## config.mk

```make
export PLATFORM = ihp-sg13g2
export DESIGN_NAME = inst_sequencer_flat
export DESIGN_NICKNAME = d
export VERILOG_FILES = /design/src/rtl/inst_sequencer_pkg.sv /design/src/rtl/inst_sequencer_if.sv /design/src/rtl/inst_sequencer_store.sv /design/src/rtl/inst_sequencer.sv /design/src/flat_wrapper.sv
export SDC_FILE = /design/constraint.sdc
export NUM_CORES = 1
export LEC_CHECK = 0
export ABC_AREA = 1
export BUFFER_PORTS_ARGS = -buffer_cell sg13g2_buf_4
export CAP_MARGIN = 20
export CORE_MARGIN = 25
export CORE_UTILIZATION = 62
export CTS_CLUSTER_DIAMETER = 100
export DETAILED_ROUTE_END_ITERATION = 12
export GPL_TIMING_DRIVEN = 1
export HOLD_SLACK_MARGIN = 0.03
export PLACE_DENSITY = 0.82
export SLEW_MARGIN = 20
export SYNTH_ARGS = -nofsm -noshare
export SYNTH_HDL_FRONTEND = slang
export SYNTH_SLANG_ARGS = --single-unit
```

## constraint.sdc

```tcl
create_clock -name bus_clk -period 1.8 [get_ports bus_clk]
set_clock_uncertainty 0.1 [all_clocks]
set_input_delay 0 -clock bus_clk [delete_from_list [all_inputs] [get_ports bus_clk]]
set_output_delay 0 -clock bus_clk [all_outputs]
set_load 0.005 [all_outputs]
```

## src/rtl/inst_sequencer_pkg.sv

```systemverilog
// ============================================================================
// Module      : inst_sequencer_pkg
// Description : Shared instruction-format constants, opcodes and sequencer
//               state encoding for the instruction sequencer slice.
// Revision    : 1.0 - initial release
// ============================================================================
`default_nettype none

package inst_sequencer_pkg;

    localparam int INST_W   = 24;
    localparam int LAST_BIT = 31;

    // Instruction field layout: opcode | dst | src1 | src2/imm
    localparam int OPC_MSB  = 23;
    localparam int OPC_LSB  = 18;
    localparam int DST_MSB  = 17;
    localparam int DST_LSB  = 12;
    localparam int SRC1_MSB = 11;
    localparam int SRC1_LSB = 6;
    localparam int SRC2_MSB = 5;
    localparam int SRC2_LSB = 0;

    localparam logic [5:0] NOP    = 6'b000000;
    localparam logic [5:0] ADD    = 6'b000001;
    localparam logic [5:0] SUB    = 6'b000010;
    localparam logic [5:0] MUL_RR = 6'b000011;
    localparam logic [5:0] MUL_RI = 6'b000111;

    typedef enum logic [1:0] {
        IDLE  = 2'd0,
        LOAD  = 2'd1,
        READY = 2'd2,
        RUN   = 2'd3
    } state_t;

    function automatic logic [5:0] opcode_of(input logic [INST_W-1:0] inst);
        return inst[OPC_MSB:OPC_LSB];
    endfunction

endpackage

`default_nettype wire

```

## src/rtl/inst_sequencer_if.sv

```systemverilog
// ============================================================================
// Module      : inst_sequencer_if
// Description : Host load stream, run control and FU-side instruction bus of
//               the instruction sequencer.
// Revision    : 1.0 - initial release
// ============================================================================
`default_nettype none

interface inst_sequencer_if
    import inst_sequencer_pkg::*;
#(
    parameter int ADDR_W = 5
);

    logic              load_valid;
    logic [31:0]       load_data;
    logic              load_ready;
    logic              start;
    logic              stall;
    logic [INST_W-1:0] inst_out;
    logic              inst_valid;
    logic              busy;
    logic              done;
    logic [ADDR_W:0]   prog_len;
    logic              overflow;

    modport master (
        output load_valid, load_data, start, stall,
        input  load_ready, inst_out, inst_valid, busy, done, prog_len, overflow
    );

    modport slave (
        input  load_valid, load_data, start, stall,
        output load_ready, inst_out, inst_valid, busy, done, prog_len, overflow
    );

endinterface

`default_nettype wire

```

## src/rtl/inst_sequencer_store.sv

```systemverilog
// ============================================================================
// Module      : inst_store
// Description : DEPTH x INST_W distributed RAM, synchronous write and
//               asynchronous read.
// Revision    : 1.0 - initial release
// ============================================================================
`default_nettype none

module inst_store #(
    parameter int DEPTH  = 32,
    parameter int ADDR_W = 5,
    parameter int INST_W = 24
) (
    input  wire logic              bus_clk,
    input  wire logic              i_we,
    input  wire logic [ADDR_W-1:0] i_waddr,
    input  wire logic [INST_W-1:0] i_wdata,
    input  wire logic [ADDR_W-1:0] i_raddr,
    output logic      [INST_W-1:0] o_rdata
);

    // No reset: contents are meaningless until the sequencer reloads them.
    logic [INST_W-1:0] r_mem [DEPTH];

    always_ff @(posedge bus_clk) begin
        if (i_we) begin
            r_mem[i_waddr] <= i_wdata;
        end
    end

    assign o_rdata = r_mem[i_raddr];

endmodule

`default_nettype wire

```

## src/rtl/inst_sequencer.sv

```systemverilog
// ============================================================================
// Module      : inst_sequencer
// Description : Loads a 24-bit program from a 32-bit host stream and replays
//               it to the FU one instruction per cycle, honouring stall.
// Revision    : 1.0 - initial release
// ============================================================================
`default_nettype none

module inst_sequencer
    import inst_sequencer_pkg::*;
#(
    parameter int DEPTH  = 32,
    parameter int ADDR_W = 5
) (
    input  wire logic         bus_clk,
    input  wire logic         bus_rst_n,
    inst_sequencer_if.slave   bus
);

    state_t              r_state, w_state_nxt;
    logic [ADDR_W-1:0]   r_wp, w_wp_nxt;
    logic [ADDR_W-1:0]   r_rp, w_rp_nxt;
    logic [ADDR_W:0]     r_prog_len, w_prog_len_nxt;
    logic                r_overflow, w_overflow_nxt;
    logic                r_load_ready, w_load_ready_nxt;
    logic [INST_W-1:0]   r_inst_out, w_inst_out_nxt;
    logic                r_inst_valid, w_inst_valid_nxt;
    logic                r_done, w_done_nxt;

    logic [ADDR_W-1:0]   w_waddr;
    logic [ADDR_W-1:0]   w_raddr;
    logic [INST_W-1:0]   w_rdata;
    logic                w_last;
    logic                w_take;
    logic                w_last_inst;
    logic                w_unused_bits;

    assign w_last        = bus.load_data[LAST_BIT];
    assign w_unused_bits = ^bus.load_data[30:24];

    // A load restarts at address 0 unless it is continuing an open LOAD.
    assign w_waddr = (r_state == LOAD) ? r_wp : '0;

    // start wins over a simultaneous word in READY; nothing is written in RUN.
    assign w_take = bus.load_valid && r_load_ready && (r_state != RUN) &&
                    !((r_state == READY) && bus.start);

    // Once an instruction is on the output, look one entry ahead for the next.
    assign w_raddr     = r_inst_valid ? (r_rp + ADDR_W'(1)) : r_rp;
    assign w_last_inst = ({1'b0, r_rp} == (r_prog_len - (ADDR_W+1)'(1)));

    inst_store #(
        .DEPTH  (DEPTH),
        .ADDR_W (ADDR_W),
        .INST_W (INST_W)
    ) u_store (
        .bus_clk (bus_clk),
        .i_we    (w_take),
        .i_waddr (w_waddr),
        .i_wdata (bus.load_data[INST_W-1:0]),
        .i_raddr (w_raddr),
        .o_rdata (w_rdata)
    );

    always_comb begin
        w_state_nxt      = r_state;
        w_wp_nxt         = r_wp;
        w_rp_nxt         = r_rp;
        w_prog_len_nxt   = r_prog_len;
        w_overflow_nxt   = r_overflow;
        w_load_ready_nxt = r_load_ready;
        w_inst_out_nxt   = r_inst_out;
        w_inst_valid_nxt = r_inst_valid;
        w_done_nxt       = 1'b0;

        case (r_state)
            IDLE, LOAD: begin
                w_load_ready_nxt = 1'b1;
            end
            READY: begin
                if (bus.start) begin
                    w_state_nxt      = RUN;
                    w_rp_nxt         = '0;
                    w_load_ready_nxt = 1'b0;
                    w_inst_out_nxt   = '0;
                    w_inst_valid_nxt = 1'b0;
                end
            end
            RUN: begin
                if (!bus.stall) begin
                    if (!r_inst_valid) begin
                        w_inst_out_nxt   = w_rdata;
                        w_inst_valid_nxt = 1'b1;
                    end else if (w_last_inst) begin
                        w_inst_out_nxt   = '0;
                        w_inst_valid_nxt = 1'b0;
                        w_done_nxt       = 1'b1;
                        w_state_nxt      = READY;
                        w_load_ready_nxt = 1'b1;
                    end else begin
                        w_rp_nxt       = r_rp + ADDR_W'(1);
                        w_inst_out_nxt = w_rdata;
                    end
                end
            end
            default: begin
                w_state_nxt = IDLE;
            end
        endcase

        if (w_take) begin
            if (r_state == READY) begin
                w_overflow_nxt = 1'b0;
            end
            if (w_last) begin
                w_prog_len_nxt = {1'b0, w_waddr} + (ADDR_W+1)'(1);
                w_state_nxt    = READY;
                w_wp_nxt       = '0;
            end else if (w_waddr == ADDR_W'(DEPTH-1)) begin
                // Store full: keep the word, flag truncation, refuse further words.
                w_overflow_nxt   = 1'b1;
                w_prog_len_nxt   = (ADDR_W+1)'(DEPTH);
                w_state_nxt      = READY;
                w_wp_nxt         = '0;
                w_load_ready_nxt = 1'b0;
            end else begin
                w_wp_nxt    = w_waddr + ADDR_W'(1);
                w_state_nxt = LOAD;
            end
        end
    end

    always_ff @(posedge bus_clk or negedge bus_rst_n) begin
        if (!bus_rst_n) begin
            r_state      <= IDLE;
            r_wp         <= '0;
            r_rp         <= '0;
            r_prog_len   <= '0;
            r_overflow   <= 1'b0;
            r_load_ready <= 1'b0;
            r_inst_out   <= '0;
            r_inst_valid <= 1'b0;
            r_done       <= 1'b0;
        end else begin
            r_state      <= w_state_nxt;
            r_wp         <= w_wp_nxt;
            r_rp         <= w_rp_nxt;
            r_prog_len   <= w_prog_len_nxt;
            r_overflow   <= w_overflow_nxt;
            r_load_ready <= w_load_ready_nxt;
            r_inst_out   <= w_inst_out_nxt;
            r_inst_valid <= w_inst_valid_nxt;
            r_done       <= w_done_nxt;
        end
    end

    assign bus.load_ready = r_load_ready;
    assign bus.inst_out   = r_inst_out;
    assign bus.inst_valid = r_inst_valid;
    assign bus.busy       = (r_state == RUN);
    assign bus.done       = r_done;
    assign bus.prog_len   = r_prog_len;
    assign bus.overflow   = r_overflow;

endmodule

`default_nettype wire

```

## src/flat_wrapper.sv

```systemverilog
// flat-port wrapper written by rule: the top's interface ports become plain ports
module inst_sequencer_flat import inst_sequencer_pkg::*;
#(
    parameter int DEPTH  = 32,
    parameter int ADDR_W = 5
)
  (bus_clk, bus_rst_n, bus_load_valid, bus_load_data, bus_start, bus_stall, bus_load_ready, bus_inst_out, bus_inst_valid, bus_busy, bus_done, bus_prog_len, bus_overflow);
  inst_sequencer_if #(.ADDR_W(ADDR_W)) bus_i ();
  input  wire logic bus_clk;
  input  wire logic bus_rst_n;
  input wire logic [$bits(bus_i.load_valid)-1:0] bus_load_valid;
  input wire logic [$bits(bus_i.load_data)-1:0] bus_load_data;
  input wire logic [$bits(bus_i.start)-1:0] bus_start;
  input wire logic [$bits(bus_i.stall)-1:0] bus_stall;
  output wire logic [$bits(bus_i.load_ready)-1:0] bus_load_ready;
  output wire logic [$bits(bus_i.inst_out)-1:0] bus_inst_out;
  output wire logic [$bits(bus_i.inst_valid)-1:0] bus_inst_valid;
  output wire logic [$bits(bus_i.busy)-1:0] bus_busy;
  output wire logic [$bits(bus_i.done)-1:0] bus_done;
  output wire logic [$bits(bus_i.prog_len)-1:0] bus_prog_len;
  output wire logic [$bits(bus_i.overflow)-1:0] bus_overflow;
  assign bus_i.load_valid = bus_load_valid;
  assign bus_i.load_data = bus_load_data;
  assign bus_i.start = bus_start;
  assign bus_i.stall = bus_stall;
  assign bus_load_ready = bus_i.load_ready;
  assign bus_inst_out = bus_i.inst_out;
  assign bus_inst_valid = bus_i.inst_valid;
  assign bus_busy = bus_i.busy;
  assign bus_done = bus_i.done;
  assign bus_prog_len = bus_i.prog_len;
  assign bus_overflow = bus_i.overflow;
  inst_sequencer #(.DEPTH(DEPTH), .ADDR_W(ADDR_W)) u_core (.bus_clk(bus_clk), .bus_rst_n(bus_rst_n), .bus(bus_i));
endmodule
```

==> summary.md <==
| Metric | Value |
|---|---|
| Min-delay src | `bus_load_data[15]` |
| Failing checks | `fanout limit, setup timing` |
| Psw | `17400 uW` |
| Synth Instances | `4854` |
| Delay-heaviest family, CP | `buffers and inverters` |
| Final critical-path required period | `1.81 ns` |
| Top FF cell, synth | `dfrbpq_1` |
| Seq/Total Area, Yosys | `52.1%` |
| Post-DRT Antenna Nets | `0` |
| Max-fanout violation count | `1` |
| Cell count along the critical path | `15` |
| Critical path type | `reg -> reg` |
| Via count | `37100` |
| Routability cong. | `0.523` |
| Synth warn | `1` |
| IO Pins | `72` |
| Fillers | `5071` |
| Initial antenna violation count | `0` |
| Clock sink count | `814` |
| Vias per cell | `5.94` |
| Register bit total from synthesis | `814` |
| Worst path slowest cell | `dfrbpq_2` |
| # rows | `92` |
| HPWL Detailed | `127 mm` |
| Top cell type's share of synthesized area | `52.1%` |
| Final net count | `6273` |
| Die area | `0.161 mm^2` |
| Worst path bufs/invs | `6` |
| Min setup slack post-route | `-0.0135 ns` |
| Yosys top cell by area | `dfrbpq_1` |
| Worst Setup End Kind | `register` |
| CP Launch Type | `register` |
| Die W | `402 um` |
| Final WL | `171 mm` |
| N_diodes | `0` |
| Die Ht | `402 um` |
| R2r setup slk | `-0.01 ns` |
| Slowest cell delay on critical path | `0.24 ns` |
| Max Root-Sink Buffers | `3` |
| Most common cell in the netlist | `nand2_1` |
| Worst EP required | `1.94 ns` |
| Most common cell on crit path | `buf_16` |
| Leak | `2.52 uW` |
| Sequential Power Share | `42.7%` |
| Dpl ws | `-0.381 ns` |
| Synthesized area | `0.0766 mm^2` |
| Net Sw Frac | `27.9%` |
| Yosys cell types | `31` |
| Gr ovfl total | `0` |
| Worst-path clk slew | `0.02 ns` |
| Root buf cell | `buf_16` |
| Area delta synth->final | `20.7%` |
| Clock Latency Late Sink | `0.36 ns` |
| F_max | `551 MHz` |
| Initial Util | `62.8%` |
| RSZ-0062 raised after global routing | `yes` |
| Clock share of power | `25.3%` |
| All-Layer GR Usage | `13.3%` |
| Vias in the first global route | `35700` |
| H-tree levels | `4` |
| Int Power | `45000 uW` |
| CP arrival | `1.95 ns` |
| Drt pass-1 iters | `5` |
| Worst reg-to-reg path cell count | `15` |
| CP startpoint | `u_core.r_rp[1]` |
| CTS buffer count | `119` |
| Final hold violations | `0` |
| Finished Layout Cells | `6245` |
| Worst-path fanout max | `8` |
| Status | `finished with violations` |
| Syn_area_per_cell | `15.8 um^2` |
| Slew Limit Fails | `0` |
| Reported max-cap violation count | `0` |
| # setup viols final | `1` |
| Well tap count | `0` |
| Post-synth top cells | `nand2_1, dfrbpq_1, o21ai_1` |
| Share of cells above drive strength 1 | `12.3%` |
| Pin count of the biggest net entering global routing | `17` |
| Initial DRC Count | `3069` |
| CORE AREA | `0.122 mm^2` |
| DRC viols | `0` |
| CTS tree | `built` |
| Pwr/cell area | `675 mW/mm^2` |
| Worst-Margin Slew | `0.343 ns` |
| FF-to-FF Start | `u_core.r_rp[1]` |
| # placed instances | `6033` |
| Routed length per instance | `27.4 um` |
| First-pass GRT wire length | `255 mm` |
| Largest cells by area after synthesis | `dfrbpq_1, nand2_1, o21ai_1` |
| FF-to-FF End | `u_core.bus.inst_out[12]` |
| Crit path capture | `u_core.bus.inst_out[12]` |
| HP Class | `in -> reg` |
| CP Cell Sequence | `nand3_1 > buf_2 > nand2_2 > a21oi_2 > buf_8 > buf_16 > buf_16 > buf_16 > buf_16 > a21oi_2 > a21oi_2 > nand2_2 > nand3_1 > nand3_1 > nand2_2` |
| Slew headroom | `86.3%` |
| I/O Buffers | `64` |
| Period utilization | `101%` |
| Worst VDD drop | `40100 uV` |
| Logic pwr share | `31.9%` |
## cells by family after synthesis
| logic type | share of synthesized area [%] |
|---|---|
| flip-flops | 52.1 |
| AND/OR/NAND/NOR | 24.1 |
| other | 0.00947 |
| AO/OA/AOI/OAI | 12.9 |
| XOR/XNOR | 0.171 |
| buffers and inverters | 10.7 |
## final cells by class
type	instances	area [um^2]	area share, %
repair buffers	926	10600	11.5
inverters	296	1680	1.82
clock inverters	1	7.26	0.00785
tie cells	768	5570	6.03
flip-flops and latches	814	39900	43.1
multi-input cells	3311	28900	31.2
clock buffers	129	5850	6.33
## placed cells by master, fill, tap and decap left out
cell | synthesis | final
a21o_1 | 1 | 1
a22oi_1 | 1 | 1
nor3_2 | 8 | 9
nor2b_1 | 27 | 25
nand2_1 | 1042 | 1002
dlygate4sd3_1 | 0 | 30
buf_2 | 57 | 164
and3_1 | 1 | 1
nor2_2 | 22 | 23
buf_4 | 120 | 133
nand2b_1 | 488 | 488
nand2b_2 | 17 | 17
nand3_1 | 506 | 506
nor2b_2 | 2 | 4
nand2_2 | 66 | 106
inv_1 | 281 | 281
dfrbpq_1 | 814 | 810
o21ai_1 | 797 | 797
inv_8 | 2 | 2
inv_4 | 5 | 5
buf_1 | 136 | 478
and2_1 | 1 | 1
dfrbpq_2 | 0 | 4
xnor2_1 | 9 | 9
a21oi_1 | 284 | 247
nor2_1 | 30 | 29
inv_2 | 8 | 9
buf_8 | 96 | 104
tiehi | 1 | 768
nand3b_1 | 2 | 2
buf_16 | 23 | 146
a21oi_2 | 3 | 40
nor3_1 | 4 | 3
## worst min-delay path, cell delays in order
cell	delay [ns]
dlygate4sd3_1	0.36
buf_4	0.08
nand2_1	0.04
o21ai_1	0.04
## stage by stage
stage	hold WS [ns]	power [uW]	setup TNS [ns]	instance area, um^2	util (%)
final	0.0988	62400	-0.0135	92500	75.8
after global routing	0.0390	64700	-1.11	92500	75.8
after CTS	0.0361	60200	0	90900	74.5
after detailed placement	0.0702	44200	-5.40	84300	69.1
after global placement	0.0672	43700	-0.769	84200	69.0
after floorplan	-0.0192	38800	0	82200	-
## sequential cells by signal, summed over array words and instances (netlist names), 2 cells and up
name                  flops
u_core.u_store.r_mem    768
u_core.bus.inst_out      24
u_core.bus.prog_len       6
u_core.r_rp               5
u_core.r_wp               5
u_core.r_state            2
## power groups by stage
stage | sequential, uW | combinational, uW | clock [uW]
6_report | 26700 | 19900 | 15800
5_1_grt | 26800 | 21500 | 16400
4_1_cts | 26700 | 17800 | 15800
3_5_place_dp | 26900 | 17300 | 0
3_3_place_gp | 26800 | 16900 | 0
2_1_floorplan | 26500 | 12200 | 0
## routing by layer
metal / vias to the layer above / global-route usage, % / wire (um)
Metal2: 16900 / 32.1 / 84000
Metal3: 1710 / 21.6 / 74800
Metal5: - / 0.0803 / 1110
Metal1: 18400 / - / -
Metal4: 55 / 0.473 / 11400
## how the worst min path moves through the flow
stage | end | depth (start not counted)
2_1_floorplan | u_core.bus.overflow | 1
3_3_place_gp | u_core.bus.overflow | 2
3_5_place_dp | u_core.bus.overflow | 2
4_1_cts | u_core.u_store.r_mem[31][1] | 4
5_1_grt | u_core.u_store.r_mem[31][12] | 4
6_report | u_core.u_store.r_mem[31][15] | 4
## what timing repair did
action                                 in CTS  in global routing
endpoints found under the hold margin     185                  0
hold buffers                               30                  0
setup endpoints to repair                  34                123
pin swaps                                  19                 96
gates resized for setup                    28                224
setup buffers                              15                 41
No activity file was read; power rests on OpenSTA's default activity.
